$ cat src/rtl/qvga_fb_reader_pkg.sv
// Shared VGA types and constants for the QVGA frame-buffer reader slice.
// Latency: n/a (types and constants only).
// Backpressure: n/a.
package qvga_fb_reader_pkg;

    localparam int H_ACTIVE = 640;
    localparam int V_ACTIVE = 480;

    typedef struct packed {
        logic [3:0] r;
        logic [3:0] g;
        logic [3:0] b;
    } rgb444_t;

    typedef struct packed {
        logic       de;
        logic [9:0] x;
        logic [9:0] y;
    } vga_pos_t;

    // Word carried down the alignment delay line: the raw window hit plus the
    // VGA position it belongs to.
    typedef struct packed {
        logic     hit;
        vga_pos_t pos;
    } align_t;

endpackage

$ cat src/rtl/qvga_fb_reader_if.sv
// Frame-buffer read port: the reader (master) issues a strobe and address every cycle.
// Latency: data returns a fixed number of cycles after fb_rd_en, set by the memory.
// Backpressure: none; the memory must accept one read per cycle.
// Ports: fb_rd_en / fb_rd_addr {bank, pixel index} from the master, fb_rd_data {R,G,B} from the slave.
interface qvga_fb_reader_if #(
    parameter int PIX_AW = 15
);
    logic              fb_rd_en;
    logic [PIX_AW:0]   fb_rd_addr;
    logic [11:0]       fb_rd_data;

    modport master (output fb_rd_en, output fb_rd_addr, input fb_rd_data);
    modport slave  (input fb_rd_en, input fb_rd_addr, output fb_rd_data);
endinterface

$ cat src/rtl/qvga_fb_reader_sig_delay.sv
// Fixed-depth shift register that clears to zero on reset.
// Latency: DEPTH cycles from d to q.
// Backpressure: none; shifts every cycle.
// Ports: clk, reset (async active-low), d in, q out (WIDTH bits each).
module sig_delay #(
    parameter int WIDTH = 1,
    parameter int DEPTH = 1
) (
    input  logic             clk,
    input  logic             reset,
    input  logic [WIDTH-1:0] d,
    output logic [WIDTH-1:0] q
);

    logic [WIDTH-1:0] stage [DEPTH];

    always_ff @(posedge clk or negedge reset) begin
        if (!reset) begin
            for (int i = 0; i < DEPTH; i++) stage[i] <= '0;
        end else begin
            stage[0] <= d;
            for (int i = 1; i < DEPTH; i++) stage[i] <= stage[i-1];
        end
    end

    assign q = stage[DEPTH-1];

endmodule

$ cat src/rtl/qvga_fb_reader.sv
// Reads the 160x120 RGB444 camera buffer and upscales it 2x into the VGA bottom-right quadrant.
// Latency: DE/x/y/rgb outputs lag the VGA inputs by 1+RD_LATENCY cycles.
// Backpressure: none; one frame-buffer read per window pixel, every cycle.
// Ports: clk, reset (async active-low), VGA timing in, wr_frame_done pulse, fb read master port,
//        rd_bank, aligned DE/x/y out and r/g/b out (zero outside the window).
module qvga_fb_reader
    import qvga_fb_reader_pkg::*;
#(
    parameter int IMG_WIDTH  = 160,
    parameter int IMG_HEIGHT = 120,
    parameter int ORIGIN_X   = 320,
    parameter int ORIGIN_Y   = 240,
    parameter int RD_LATENCY = 1,
    parameter int PIX_AW     = 15
) (
    input  logic                    clk,
    input  logic                    reset,
    input  logic                    DE_in,
    input  logic [9:0]              x_pixel_in,
    input  logic [9:0]              y_pixel_in,
    input  logic                    wr_frame_done,
    qvga_fb_reader_if.master        fb,
    output logic                    rd_bank,
    output logic                    DE_out,
    output logic [9:0]              x_pixel_out,
    output logic [9:0]              y_pixel_out,
    output logic [3:0]              r_out,
    output logic [3:0]              g_out,
    output logic [3:0]              b_out
);

    localparam logic [9:0]        X_LO    = 10'(ORIGIN_X);
    localparam logic [9:0]        X_LAST  = 10'(ORIGIN_X + 2*IMG_WIDTH - 1);
    localparam logic [9:0]        Y_LO    = 10'(ORIGIN_Y);
    localparam logic [9:0]        Y_LAST  = 10'(ORIGIN_Y + 2*IMG_HEIGHT - 1);
    localparam logic [PIX_AW-1:0] IDX_MAX = PIX_AW'(IMG_WIDTH*IMG_HEIGHT - 1);
    localparam logic [PIX_AW-1:0] STRIDE  = PIX_AW'(IMG_WIDTH);

    // ---------------- window detect and address generation ----------------
    logic              win_hit, line_first, line_last, y_odd;
    logic              x_phase, cur_phase;
    logic [PIX_AW-1:0] col_idx, cur_col;
    logic [PIX_AW-1:0] line_base, cur_base, base_next, pix_idx;
    logic [PIX_AW:0]   idx_sum, base_sum;

    assign win_hit    = DE_in && (x_pixel_in >= X_LO) && (x_pixel_in <= X_LAST)
                              && (y_pixel_in >= Y_LO) && (y_pixel_in <= Y_LAST);
    assign line_first = (x_pixel_in == X_LO);
    assign line_last  = (x_pixel_in == X_LAST);
    assign y_odd      = y_pixel_in[0] ^ Y_LO[0];

    // The first window pixel of a line restarts the column walk; the first pixel
    // of the window's top line also restarts the line base, which is how a
    // mid-frame reset recovers on the next frame.
    assign cur_phase  = line_first ? 1'b0 : x_phase;
    assign cur_col    = line_first ? '0   : col_idx;
    assign cur_base   = (line_first && (y_pixel_in == Y_LO)) ? '0 : line_base;

    assign idx_sum    = {1'b0, cur_base} + {1'b0, cur_col};
    assign pix_idx    = (idx_sum > {1'b0, IDX_MAX}) ? IDX_MAX : idx_sum[PIX_AW-1:0];
    assign base_sum   = {1'b0, cur_base} + {1'b0, STRIDE};
    assign base_next  = (base_sum > {1'b0, IDX_MAX}) ? IDX_MAX : base_sum[PIX_AW-1:0];

    always_ff @(posedge clk or negedge reset) begin
        if (!reset) begin
            x_phase       <= 1'b0;
            col_idx       <= '0;
            line_base     <= '0;
            fb.fb_rd_en   <= 1'b0;
            fb.fb_rd_addr <= '0;
        end else begin
            fb.fb_rd_en   <= win_hit;
            fb.fb_rd_addr <= {rd_bank, pix_idx};
            if (win_hit) begin
                x_phase <= ~cur_phase;
                col_idx <= cur_phase ? cur_col + PIX_AW'(1) : cur_col;
                // Each source line is shown on two VGA lines; advance after the second.
                line_base <= (line_last && y_odd) ? base_next : cur_base;
            end
        end
    end

    // ---------------- read-bank ownership ----------------
    logic at_origin, at_origin_q, frame_start, swap_pending;

    assign at_origin   = (x_pixel_in == 10'd0) && (y_pixel_in == 10'd0);
    assign frame_start = at_origin && !at_origin_q;

    // The bank only flips at frame start, so a displayed frame never mixes banks.
    always_ff @(posedge clk or negedge reset) begin
        if (!reset) begin
            at_origin_q  <= 1'b0;
            rd_bank      <= 1'b0;
            swap_pending <= 1'b0;
        end else begin
            at_origin_q <= at_origin;
            if (frame_start && (swap_pending || wr_frame_done)) begin
                rd_bank      <= ~rd_bank;
                swap_pending <= 1'b0;
            end else if (wr_frame_done) begin
                swap_pending <= 1'b1;
            end
        end
    end

    // ---------------- alignment with returned pixel ----------------
    align_t                     dly_in, dly_out;
    logic [$bits(align_t)-1:0]  dly_q;
    rgb444_t                    pix;

    always_comb begin
        dly_in        = '0;
        dly_in.hit    = win_hit;
        dly_in.pos.de = DE_in;
        dly_in.pos.x  = x_pixel_in;
        dly_in.pos.y  = y_pixel_in;
    end

    sig_delay #(
        .WIDTH ($bits(align_t)),
        .DEPTH (1 + RD_LATENCY)
    ) u_align (
        .clk   (clk),
        .reset (reset),
        .d     (dly_in),
        .q     (dly_q)
    );

    assign dly_out     = align_t'(dly_q);
    assign pix         = dly_out.hit ? rgb444_t'(fb.fb_rd_data) : '0;
    assign DE_out      = dly_out.pos.de;
    assign x_pixel_out = dly_out.pos.x;
    assign y_pixel_out = dly_out.pos.y;
    assign r_out       = pix.r;
    assign g_out       = pix.g;
    assign b_out       = pix.b;

endmodule

$ cat src/flat_wrapper.sv
// flat-port wrapper written by rule: the top's interface ports become plain ports
module qvga_fb_reader_flat import qvga_fb_reader_pkg::*;
#(
    parameter int IMG_WIDTH  = 160,
    parameter int IMG_HEIGHT = 120,
    parameter int ORIGIN_X   = 320,
    parameter int ORIGIN_Y   = 240,
    parameter int RD_LATENCY = 1,
    parameter int PIX_AW     = 15
)
  (clk, reset, DE_in, x_pixel_in, y_pixel_in, wr_frame_done, rd_bank, DE_out, x_pixel_out, y_pixel_out, r_out, g_out, b_out, fb_fb_rd_en, fb_fb_rd_addr, fb_fb_rd_data);
  qvga_fb_reader_if #(.PIX_AW(PIX_AW)) fb_i ();
  input  logic clk;
  input  logic reset;
  input  logic DE_in;
  input  logic [9:0] x_pixel_in;
  input  logic [9:0] y_pixel_in;
  input  logic wr_frame_done;
  output logic rd_bank;
  output logic DE_out;
  output logic [9:0] x_pixel_out;
  output logic [9:0] y_pixel_out;
  output logic [3:0] r_out;
  output logic [3:0] g_out;
  output logic [3:0] b_out;
  output wire logic [$bits(fb_i.fb_rd_en)-1:0] fb_fb_rd_en;
  output wire logic [$bits(fb_i.fb_rd_addr)-1:0] fb_fb_rd_addr;
  input wire logic [$bits(fb_i.fb_rd_data)-1:0] fb_fb_rd_data;
  assign fb_fb_rd_en = fb_i.fb_rd_en;
  assign fb_fb_rd_addr = fb_i.fb_rd_addr;
  assign fb_i.fb_rd_data = fb_fb_rd_data;
  qvga_fb_reader #(.IMG_WIDTH(IMG_WIDTH), .IMG_HEIGHT(IMG_HEIGHT), .ORIGIN_X(ORIGIN_X), .ORIGIN_Y(ORIGIN_Y), .RD_LATENCY(RD_LATENCY), .PIX_AW(PIX_AW)) u_core (.clk(clk), .reset(reset), .DE_in(DE_in), .x_pixel_in(x_pixel_in), .y_pixel_in(y_pixel_in), .wr_frame_done(wr_frame_done), .fb(fb_i), .rd_bank(rd_bank), .DE_out(DE_out), .x_pixel_out(x_pixel_out), .y_pixel_out(y_pixel_out), .r_out(r_out), .g_out(g_out), .b_out(b_out));
endmodule
$ cat config.mk
export PLATFORM = ihp-sg13g2
export DESIGN_NAME = qvga_fb_reader_flat
export DESIGN_NICKNAME = d
export VERILOG_FILES = /design/src/rtl/qvga_fb_reader_pkg.sv /design/src/rtl/qvga_fb_reader_if.sv /design/src/rtl/qvga_fb_reader_sig_delay.sv /design/src/rtl/qvga_fb_reader.sv /design/src/flat_wrapper.sv
export SDC_FILE = /design/constraint.sdc
export NUM_CORES = 1
export LEC_CHECK = 0
export ABC_AREA = 1
export BUFFER_PORTS_ARGS = -buffer_cell sg13g2_buf_4
export CORE_UTILIZATION = 51
export DETAILED_ROUTE_END_ITERATION = 7
export PLACE_DENSITY = 0.9
export SLEW_MARGIN = 20
export SYNTH_ARGS = -nofsm -noshare
export SYNTH_HDL_FRONTEND = slang
export SYNTH_SLANG_ARGS = --single-unit
$ cat constraint.sdc
create_clock -name clk -period 1.9 [get_ports clk]
set_input_delay 0.095 -clock clk [delete_from_list [all_inputs] [get_ports clk]]
set_output_delay 0.095 -clock clk [all_outputs]
set_load 0.005 [all_outputs]
# ---- Word-level counts from Yosys, hierarchy flattened
# Cells that the tools add are included.
dict set report word_totals {
  output_inout_bits 51
  wordCells 48
  in_bits 36
  regBits 95
}
dict set report op_classes {
  bitwise 2
  n_eq_ne 3
  n_mux 10
  addsub 3
  n_reduce_logical 14
  n_lt_le_gt_ge 6
}
# op n
set ops {}
lappend ops {{two-way mux 15 bit} 6}
lappend ops {{> comparator 16 x 15 -> 1 bit, second input constant} 2}
lappend ops {{logical NOT 10 bit} 2}
lappend ops {{adder 15 x 15 -> 16 bit} 1}
lappend ops {{adder 15 x 8 -> 16 bit, second input constant} 1}
lappend ops {{adder 15 x 1 -> 15 bit, second input constant} 1}
lappend ops {{two-way mux 12 bit} 1}
lappend ops {{equality test 10 bit, second input constant} 1}
lappend ops {{equality test 10 x 8 -> 1 bit, second input constant} 1}
lappend ops {{equality test 10 x 9 -> 1 bit, second input constant} 1}
lappend ops {{greater-or-equal comparator 10 x 8 -> 1 bit, second input constant} 1}
lappend ops {{greater-or-equal comparator 10 x 9 -> 1 bit, second input constant} 1}
lappend ops {{less-or-equal comparator 10 bit, second input constant} 1}
lappend ops {{less-or-equal comparator 10 x 9 -> 1 bit, second input constant} 1}
lappend ops {{logical AND 1 bit} 9}
lappend ops {{two-way mux 1 bit} 3}
lappend ops {{inverter 1 bit} 2}
lappend ops {{nonzero test 2 bit} 1}
lappend ops {{logical NOT 1 bit} 1}
lappend ops {{logical OR 1 bit} 1}

# ---- Logic depth before layout (Yosys ltp)
# Gate-level depths: netlist (run 1).
dict set report depth {
  ltp_word 7
  mapped_depth 30
  mapped_depth_nobuf 29
}

# ---- Cells and area by module
# From an unflattened synthesis (run 1), not the netlist that was laid out.
dict set report hier_totals {
  hier_cells 559
  area_unflattened_um2 8565.6
}
# module area_each_um2 cells_each n_inst seq_area_each_um2
set by_module_without_submodules {}
lappend by_module_without_submodules {qvga_fb_reader 6250.4 493 1 2498.4}
lappend by_module_without_submodules {sig_delay 2315.2 66 1 2155.5}

# ---- Least setup slack after synthesis (run 1)
# OpenSTA, ideal clock, no wires.
dict set report synth_timing {
  path_kind {input -> register}
  start {in x_pixel_in[3]}
  end {reg u_core.fb.fb_rd_addr[9] (netlist name)}
  n_path_buf 2
  setup_slack_ps -17
  required_time_ps 1779
  arrival_ps 1797
  setup_ps 121
  stages 29
  path_cell_list {nor2_2 nand3_1 nor2_2 buf_8 nor2_2 nand2_2 nand2_2 a21oi_2 nand2_2 nand2_2 nand2_2 nand2_2 nand2_2 nand2_2 nand2_2 nand2_2 nand3_1 nand2_2 nand3_1 nand2_2 nand3_1 nand2_2 nand2b_2 nand2_2 nor2b_2 nand2_2 nand2_2 buf_8 nand2_2}
}
dict set report synth_via {
  elab_chain_cells 6
  elab_cells_between_ends 7
  cone_classes {add/sub: 1; order compare: 1; eq/ne: 1; mux: 3; reduce/logical: 1}
}
# item line_no
set synth_rtl {}
lappend synth_rtl {{from (decl)} flat_wrapper.sv:16} ;# input logic [9:0] x_pixel_in;
lappend synth_rtl {{equality test 10 x 9 -> 1 bit *} qvga_fb_reader.sv:48} ;# assign line_first = (x_pixel_in == X_LO);
lappend synth_rtl {{logical AND 1 bit} qvga_fb_reader.sv:57} ;# assign cur_base = (line_first && (y_pixel_in == Y_LO)) ? '0 : line_base;
lappend synth_rtl {{two-way mux 15 bit} qvga_fb_reader.sv:57}
lappend synth_rtl {{adder 15 x 15 -> 16 bit *} qvga_fb_reader.sv:59} ;# assign idx_sum = {1'b0, cur_base} + {1'b0, cur_col};
lappend synth_rtl {{> comparator 16 x 15 -> 1 bit} qvga_fb_reader.sv:60} ;# assign pix_idx = (idx_sum > {1'b0, IDX_MAX}) ? IDX_MAX : idx_sum[PIX_AW-1:0];
lappend synth_rtl {{two-way mux 15 bit *} qvga_fb_reader.sv:60}
lappend synth_rtl {{via u_core.pix_idx[9]} qvga_fb_reader.sv:43} ;# logic [PIX_AW-1:0] line_base, cur_base, base_next, pix_idx;
# The timed path passes the listed nets; every way through them passes the cells marked *.
# A chain may end at the register's enable or synchronous reset.

# ---- Worst setup path after layout (run 1)
dict set report layout_timing {
  start {reg u_core.col_idx[0]}
  end {reg u_core.fb.fb_rd_addr[1] (netlist name)}
}
dict set report layout_via {
  elab_chain_cells 4
}
# item line_no
set layout_rtl {}
lappend layout_rtl {{from (decl)} qvga_fb_reader.sv:42} ;# logic [PIX_AW-1:0] col_idx, cur_col;
lappend layout_rtl {{from (signal assigned)} qvga_fb_reader.sv:76} ;# col_idx <= cur_phase ? cur_col + PIX_AW'(1) : cur_col;
lappend layout_rtl {{two-way mux 15 bit *} qvga_fb_reader.sv:56} ;# assign cur_col = line_first ? '0 : col_idx;
lappend layout_rtl {{adder 15 x 15 -> 16 bit *} qvga_fb_reader.sv:59}
lappend layout_rtl {{> comparator 16 x 15 -> 1 bit} qvga_fb_reader.sv:60}
lappend layout_rtl {{two-way mux 15 bit *} qvga_fb_reader.sv:60}
lappend layout_rtl {{via u_core.pix_idx[1]} qvga_fb_reader.sv:43}
# Marks and branches as above.

==> results of run 1 <==
==> sequential cells by signal, indices dropped and copies added, names as in the netlist <==
register / count
u_core.fb.fb_rd_en: 1
u_core.col_idx: 15
u_core.swap_pending: 1
u_core.rd_bank: 1
u_core.u_align.q: 22
u_core.at_origin_q: 1
u_core.fb.fb_rd_addr: 16
u_core.u_align.stage: 21
u_core.line_base: 15
u_core.x_phase: 1
==> final timing paths <==
kind,from,to,slack (ns)
worst min-delay path,x_pixel_in[4],u_core.at_origin_q,0.08
min in group asynchronous,reset,u_core.fb.fb_rd_addr[7],0.35
worst max-delay path,u_core.col_idx[0],u_core.fb.fb_rd_addr[1],-0.46
worst max register to register,u_core.col_idx[0],u_core.fb.fb_rd_addr[1],-0.46
worst min register to register,u_core.u_align.stage[26],u_core.u_align.q[4],0.19
max in group asynchronous,reset,u_core.swap_pending,1.00
==> kinds of logic after synthesis <==
logic type / after synthesis / share of synthesized area, %
buffers and inverters: 127 / 9.61
AOI/OAI and AO/OA: 67 / 7.64
and+or+nand+nor: 239 / 24.5
xor gates and xnor gates: 19 / 3.29
DFF: 94 / 54.9
==> power groups by stage <==
stage	Combinational, mW	Sequential (mW)	Clock [mW]
5_1_grt	1.50	2.82	1.25
3_3_place_gp	0.998	2.82	0
4_1_cts	1.15	2.81	1.13
3_5_place_dp	1.06	2.82	0
2_1_floorplan	0.616	2.81	0
6_report	1.42	2.81	1.17
==> metrics by stage <==
step	cell area [um^2]	hold slack, ns	power [mW]	util, %	TNS [ns]
2_1_floorplan	8380	0.127	3.43	-	-0.163
3_3_place_gp	10500	0.184	3.81	66.1	-3.96
3_5_place_dp	10500	0.186	3.89	66.1	-7.34
4_1_cts	11500	0.0438	5.09	72.0	-1.23
5_1_grt	11800	0.0565	5.57	73.9	-8.62
6_report	11800	0.0812	5.40	73.9	-6.18
==> metal layers <==
layer | global-route usage (%) | vias to the layer above | share of wire [%]
Metal5 | 0 | - | 0.40
Metal4 | 1.98 | 25 | 17
Metal3 | 14.6 | 546 | 35
Metal2 | 34.0 | 2506 | 47
Metal1 | - | 2333 | -
==> cell type report <==
type                       count  area, um^2
sequential                    94        4610
fill                         536        4150
timing repair buffer         298        3120
multi-input combinational    325        3080
inverter                      96         570
clock buffer                  17         392
clock inverter                 2        10.9
==> what timing repair did <==
item,in CTS,in global routing
hold endpoints to repair,24,0
hold buffers,23,0
gates resized for setup,9,45
setup buffers,19,18
endpoints found under the setup margin,16,34
pin swaps,6,20
==> synth_stat cells (3+ instances only) <==
cell | count | area (um^2)
a21o_1 | 3 | 38.1
a21oi_1 | 27 | 245
a22oi_1 | 6 | 65.1
buf_1 | 26 | 189
dfrbpq_1 | 94 | 4600
inv_1 | 90 | 490
inv_2 | 5 | 36.3
nand2_1 | 56 | 406
nand2_2 | 33 | 359
nand2b_1 | 5 | 45.4
nand2b_2 | 3 | 43.5
nand3_1 | 21 | 191
nand3b_1 | 3 | 38.1
nor2_1 | 82 | 595
nor2_2 | 14 | 152
nor2b_1 | 3 | 27.2
nor3_1 | 13 | 118
o21ai_1 | 29 | 263
xnor2_1 | 11 | 160
xor2_1 | 8 | 116
==> worst max-delay path: cells and delay by family (launching register included) <==
kind / cells / cell delay [ns]
AOI/OAI and AO/OA: 2 / 0.31
buffers and inverters: 4 / 0.30
and+or+nand+nor: 19 / 1.28
xor gates and xnor gates: 1 / 0.14
DFF: 1 / 0.20
==> run_results.csv, run 1 <==
group,metric,value,unit
global_route,grt_pass1_wl,35300,um
sta,max_freq,0.423,GHz
power_and_ir_drop,p_int,3.99,mW
power_and_ir_drop,p_sw,1.41,mW
setup_path,required,2.12,ns
sta,finalHoldViolations,0,
setup_path,cp_max_fo,8,
clocking,h-tree-depth,4,
run,cap_violations,0,
final_layout,fin_cells,832,
power_and_ir_drop,power.leakage,389,nW
place,hpwl,14400,um
floorplanning,tapCellCount,0,
status,violations,"max-fanout violations, negative setup slack",
sta,setup_viol,29,
synth,syn-num-nets,582,
synth,synthDistinctLibCells,31,
sta,rsz0062_at_grt,"yes",
place,numPortBuffers,86,
setup_path,path_common_cell,"nand2_2",
synth,ys_ff_latch,94,
routing,post_drt_wl_per_cell,31.3,um
sta,slew_headroom,85.5,%
power_and_ir_drop,seqPwrFrac,52.1,%
global_route,grt_overflow,0,
routing,wl_metal3,9170,um
routing,drc,0,
floorplanning,io-pin-count,87,
floorplanning,start_util,52.6,%
setup_path,crit_type,"reg2reg",
power_and_ir_drop,switching_share,26.2,%
routing,wl_metal4,4540,um
clocking,cts.sinks,94,
clocking,clk_latency,0.34,ns
routing,final_antenna_net_count,0,
floorplanning,die_w,163,um
routing,routed_wl,26100,um
synth,yosysSeqAreaShare,54.9,%
setup_path,start_kind,"register",
clocking,clockBufferDepth,2,
setup_path,cp_slowest_stage_delay,0.20,ns
power_and_ir_drop,power.density,459,mW/mm^2
floorplanning,die-area,0.0266,mm^2
sta,fin_crit,2.36,ns
floorplanning,rows,33,
sta,max_slew.worst_pin.slew,0.364,ns
sta,drv_fanout,1,
final_layout,final_cell_mix,"172 x buf_1, 92 x dfrbpq_1, 90 x buf_4, 80 x inv_1, 73 x nor2_1",
synth,synth-main-ff-cell,"dfrbpq_1",
sta,fin_crit_sh,124,%
power_and_ir_drop,pwr-share-comb,26.2,%
synth,syn_area,0.00838,mm^2
final_layout,nNetsFinal,868,
routing,wl_metal2,12300,um
hold_path,min_path_cells,5,
global_route,antenna_found_initial,0,
clocking,root_buffer,"buf_4",
routing,dr.first_iter.drc_count,520,
sta,worst_slack,-0.463,ns
sta,skew,0.00632,ns
final_layout,area_growth,40.5,%
synth,synth_cells,546,
sta,drv_slew,0,
routing,first_pass_iters,5,
synth,synth_warnings,1,
clocking,cts.clk_slew.worst_paths,0.04,ns
routing,viasPerCell,6.50,
setup_path,crit_arrival,2.58,ns
routing,vias,5410,
place,pre_cts_ws,-0.314,ns
power_and_ir_drop,power_frac_clock,21.7,%
setup_path,end_kind,"register",
hold_path,hold_path_class,"in2reg",
synth,syn_area_per_cell,15.3,um^2
floorplanning,core-area,0.0159,mm^2
clocking,numCtsBuffers,17,
place,place.gp.congestion,0.494,
global_route,grt_pass1_vias,4836,
global_route,grt.total_usage,12.0,%
power_and_ir_drop,vdd_drop_max,0.00797,V
final_layout,diodes,0,
clocking,cts_tree,"done",
setup_path,r2r_cells,26,
final_layout,layout_commonest_cell,"buf_1",
setup_path,crit_slowest_cell,"dfrbpq_2",
status,status,"complete, but fails checks",
place,placed_cells,754,
final_layout,drive_gt1_share,26.3,%
floorplanning,die_h,163,um
global_route,grt_max_degree,17,
Note: power is estimated with default switching activity, not from simulation.
==> run 2, diff against run 1 <==
CORE_UTILIZATION = 52   (was 51)
CTS_BUF_LIST = sg13g2_buf_8   (was not set)
PLACE_DENSITY = 0.92   (was 0.9)
==> run_results.csv, run 2 (synthesis gave the netlist of run 1 again) <==
group,metric,value,unit
status,status,"complete, but fails checks",
status,violations,"max-fanout violations, negative setup slack",
global_route,grt_pass1_wl,33900,um
setup_path,r2r_end,"u_core.fb.fb_rd_addr[4]",
setup_path,required,2.02,ns
setup_path,r2r_cells,27,
floorplanning,die_h,162,um
setup_path,crit_buf_inv,17,
sta,finalHoldViolations,0,
global_route,grt_max_degree,17,
setup_path,start_kind,"input port",
sta,max_freq,0.429,GHz
place,numPortBuffers,86,
final_layout,post-route-util,74.1,%
setup_path,end_kind,"register",
routing,viasPerCell,6.47,
power_and_ir_drop,power.leakage,374,nW
sta,max_slew.worst_pin.slew,0.386,ns
routing,post_drt_wl_per_cell,31.0,um
sta,fin_tns_setup,-7.74,ns
final_layout,final_cell_mix,"196 x buf_1, 93 x dfrbpq_1, 86 x buf_4, 85 x inv_1, 68 x nor2_1",
sta,skew,0.00943,ns
floorplanning,die-area,0.0262,mm^2
setup_path,cp_max_fo,8,
setup_path,cp_top_family,"buffers and inverters",
sta,drv_slew,0,
global_route,antenna_found_initial,0,
final_layout,diodes,0,
final_layout,largest_reg_flops,22,
final_layout,layout_commonest_cell,"buf_1",
place,hpwl,14500,um
setup_path,reg2reg_slack,-0.42,ns
hold_path,hp-start,"x_pixel_in[5]",
routing,dr.first_iter.drc_count,530,
sta,drv_fanout,1,
setup_path,cp_slowest_stage_delay,0.14,ns
sta,slew_headroom,84.6,%
sta,fin_hold_ws,0.0293,ns
routing,drc,0,
final_layout,nNetsFinal,873,
sta,rsz0062_at_grt,"yes",
sta,worst_slack,-0.432,ns
sta,fin_crit_sh,123,%
clocking,cts.sinks,94,
hold_path,hold_path_class,"in2reg",
sta,fin_crit,2.33,ns
global_route,grt.total_usage,11.8,%
final_layout,drive_gt1_share,25.4,%
global_route,grt_overflow,0,
global_route,grt_pass1_vias,4596,
run,cap_violations,0,
setup_path,worstReg2RegStart,"u_core.col_idx[2]",
power_and_ir_drop,power.density,466,mW/mm^2
place,place.gp.congestion,0.487,
setup_path,path_common_cell,"buf_1",
floorplanning,start_util,53.2,%
routing,vias,5412,
floorplanning,io-pin-count,87,
hold_path,min_path_cells,2,
clocking,numCtsBuffers,17,
floorplanning,rows,33,
setup_path,crit_arrival,2.45,ns
final_layout,area_growth,39.1,%
floorplanning,tapCellCount,0,
setup_path,crit_cells,31,
setup_path,crit_type,"in2reg",
clocking,cts_tree,"done",
setup_path,crit_start,"x_pixel_in[7]",
setup_path,crit_slowest_cell,"nand3_1",
sta,setup_viol,33,
clocking,root_buffer,"buf_8",
clocking,clk_latency,0.24,ns
routing,first_pass_iters,7,
floorplanning,die_w,162,um
routing,routed_wl,26000,um
floorplanning,core-area,0.0157,mm^2
power_and_ir_drop,vdd_drop_max,0.00809,V
clocking,cts.clk_slew.worst_paths,0.03,ns
clocking,h-tree-depth,4,
setup_path,endpoint,"u_core.fb.fb_rd_addr[6]",
clocking,clockBufferDepth,2,
routing,final_antenna_net_count,0,
[run 2: cell types whose count changed in the layout (fill, tap and decap cells not counted), sizes merged]
cell / change
dlygate4sd3: -14
buf: +19
[run 2: through the flow]
step	power, mW	area [um^2]	cells	setup WS, ns
after floorplan	3.43	8380	546	-0.0174
after global placement	3.80	10500	753	-0.152
after detailed placement	3.87	10500	753	-0.326
after CTS	5.15	11400	816	-0.0758
after global routing	5.61	11700	837	-0.533
final	5.44	11700	837	-0.432
[run 2: per-layer routing]
metal   vias to the layer above  routed length [um]  GRT usage [%]
Metal1                     2330                   -              -
Metal2                     2490               12700           34.2
Metal3                      585                8970           13.6
Metal4                        7                4320           2.11
Metal5                        -                  30              0
[run 2: how the worst min path moves through the flow]
stage / to
after floorplan: u_core.u_align.stage[22]
after CTS: u_core.u_align.stage[31]
after global placement: u_core.u_align.q[2]
after global routing: u_core.u_align.stage[35]
final: u_core.u_align.stage[37]
after detailed placement: u_core.u_align.q[0]
[run 2: timing repair]
item                                    CTS  global route
hold buffers                              6             3
endpoints found under the setup margin   16            35
resized for setup                        12            31
gates cloned                              0             0
setup buffers                            38            18
endpoints found under the hold margin     6             3
pin swaps                                11            16
[run 2: layout make-up]
cell class	count	area (um^2)
repair buffers	303	2990
fillers	564	4090
clock inverters	2	10.9
inverters	96	553
clock buffers	17	401
multi-input cells	325	3100
flip-flops and latches	94	4610
[run 2: where the power goes]
| group | total (mW) | internal [mW] | switching, mW |
|---|---|---|---|
| combinational | 1.42 | 0.595 | 0.821 |
| clock | 1.21 | 0.656 | 0.550 |
| sequential | 2.81 | 2.76 | 0.0546 |
| total | 5.44 | 4.01 | 1.43 |
[run 2: worst register-to-register path: cells and delay by family (launching register included)]
kind            cells  stage delay (ns)
flops               1             0.18
xor+xnor            1             0.13
compound gates      2             0.24
buf+inv             6             0.49
simple gates       18             1.14
==> run 3, diff against run 2 <==
MAX_ROUTING_LAYER = Metal4   (was not set)
SETUP_SLACK_MARGIN = 0.4   (was not set)
==> run_results.csv, run 3 (synthesis gave the netlist of run 1 again) <==
group,metric,value,unit
status,status,"complete, but fails checks",
status,violations,"max-fanout violations, negative setup slack",
global_route,grt_pass1_wl,39500,um
sta,slew_headroom,87.4,%
routing,final_antenna_net_count,0,
sta,fin_crit,2.54,ns
routing,drc,0,
final_layout,post-route-util,80.1,%
setup_path,crit_type,"in2reg",
floorplanning,start_util,53.2,%
sta,fin_tns_setup,-17.57,ns
sta,drv_fanout,1,
setup_path,reg2reg_slack,-0.47,ns
sta,setup_viol,37,
final_layout,drive_gt1_share,31.3,%
final_layout,largest_reg_flops,22,
hold_path,hold_path_class,"in2reg",
sta,max_freq,0.394,GHz
clocking,h-tree-depth,4,
setup_path,start_kind,"input port",
clocking,numCtsBuffers,17,
place,placed_area,0.0106,mm^2
final_layout,diodes,0,
sta,finalHoldViolations,0,
routing,routed_wl,33000,um
floorplanning,die_h,162,um
setup_path,r2r_end,"u_core.fb.fb_rd_addr[1]",
global_route,grt_max_degree,17,
place,place.gp.congestion,0.600,
power_and_ir_drop,vdd_drop_max,0.0124,V
power_and_ir_drop,p_total,5.98,mW
floorplanning,io-pin-count,87,
final_layout,nNetsFinal,933,
clocking,root_buffer,"buf_8",
sta,skew,0.0113,ns
global_route,grt_overflow,0,
routing,post_drt_wl_per_cell,36.7,um
power_and_ir_drop,power.leakage,356,nW
routing,vias,6290,
place,numPortBuffers,86,
global_route,antenna_found_initial,0,
hold_path,hold-path-endpoint,"u_core.u_align.stage[30]",
sta,max_slew.worst_pin.slew,0.317,ns
routing,viasPerCell,7.01,
final_layout,layout_commonest_cell,"buf_1",
power_and_ir_drop,power.density,474,mW/mm^2
sta,rsz0062_at_grt,"yes",
hold_path,min_path_cells,2,
setup_path,cp_slowest_stage_delay,0.17,ns
clocking,cts.sinks,94,
floorplanning,die-area,0.0262,mm^2
clocking,clockBufferDepth,2,
run,cap_violations,0,
floorplanning,rows,33,
setup_path,end_kind,"register",
routing,wl_metal3,12300,um
hold_path,hp-start,"y_pixel_in[8]",
global_route,grt_pass1_vias,5308,
sta,fin_crit_sh,134,%
sta,drv_slew,0,
setup_path,cp_max_fo,6,
setup_path,worstReg2RegStart,"u_core.col_idx[0]",
routing,dr.first_iter.drc_count,900,
final_layout,final_cell_mix,"224 x buf_1, 92 x dfrbpq_1, 81 x buf_4, 77 x inv_1, 58 x nor2_1",
clocking,cts.clk_slew.worst_paths,0.04,ns
setup_path,r2r_cells,25,
clocking,cts_tree,"done",
floorplanning,tapCellCount,0,
clocking,clk_latency,0.24,ns
routing,wl_metal4,7080,um
setup_path,crit_arrival,2.64,ns
setup_path,crit_slowest_cell,"o21ai_1",
sta,worst_slack,-0.641,ns
final_layout,area_growth,50.5,%
final_layout,nFillCells,406,
global_route,grt.total_usage,18.7,%
routing,wl_metal2,13600,um
floorplanning,core-area,0.0157,mm^2
final_layout,final_area,0.0126,mm^2
place,hpwl,14100,um
routing,first_pass_iters,5,
floorplanning,die_w,162,um
setup_path,required,2.00,ns
[run 3: cell count changes in the layout (fill, tap and decap cells not counted), moves of 4 or more]
| cell | previous run | this run |
|---|---|---|
| nor2_2 | 28 | 38 |
| inv_2 | 11 | 17 |
| a21oi_2 | 6 | 10 |
| inv_1 | 85 | 77 |
| nand2_1 | 47 | 39 |
| nor2_1 | 68 | 58 |
| buf_8 | 19 | 34 |
| buf_2 | 9 | 29 |
| nand2_2 | 42 | 50 |
| buf_16 | 1 | 5 |
| buf_4 | 86 | 81 |
| buf_1 | 196 | 224 |
| a21oi_1 | 23 | 19 |
[run 3: worst max-delay path by stage]
stage	from	end	cells past startpoint
floorplan	x_pixel_in[3]	u_core.fb.fb_rd_addr[9]	29
global placement	x_pixel_in[3]	u_core.fb.fb_rd_addr[1]	23
detailed placement	x_pixel_in[5]	u_core.fb.fb_rd_addr[2]	23
CTS	x_pixel_in[8]	u_core.fb.fb_rd_addr[1]	31
global route	x_pixel_in[2]	u_core.line_base[4]	28
finish	x_pixel_in[6]	u_core.line_base[14]	29
[run 3: layout make-up]
cell class	instances	area, um^2	share of cell area (%)
clock inverters	2	10.9	0.0863
flip-flops and latches	94	4610	36.5
repair buffers	363	3810	30.2
clock buffers	17	401	3.18
inverters	96	582	4.62
multi-input cells	325	3200	25.4
[run 3: power by group]
| part | switching, mW | internal (mW) | total (mW) |
|---|---|---|---|
| Combinational | 1.06 | 0.840 | 1.90 |
| Sequential | 0.0678 | 2.76 | 2.83 |
| Clock | 0.594 | 0.657 | 1.25 |
[run 3: what timing repair did]
| action | in CTS | in global routing |
|---|---|---|
| endpoints found under the hold margin | 7 | 0 |
| gates resized for setup | 31 | 97 |
| endpoints found under the setup margin | 41 | 43 |
| pin swaps | 23 | 44 |
| setup buffers | 73 | 40 |
| hold buffers | 7 | 0 |
| cloned | 0 | 0 |
[run 3: critical path, delay by kind of cell]
family,cells,cell delay [ns]
buffers and inverters,13,1.02
and+or+nand+nor,11,0.93
AOI/OAI and AO/OA,5,0.62
[run 3: routing by layer]
metal	share of wire (%)	GRT usage [%]
Metal3	37	16.5
Metal2	41	36.4
Metal5	0	-
Metal4	21	4.01
[run 3: stage by stage]
stage               instances  hold slack (ns)  setup slack [ns]
finish                    897           0.0273            -0.641
global route              897           0.0118            -0.687
CTS                       857           0.0163            -0.144
detailed placement        758            0.184            -0.416
global placement          758            0.184            -0.255
floorplan                 546            0.127           -0.0171
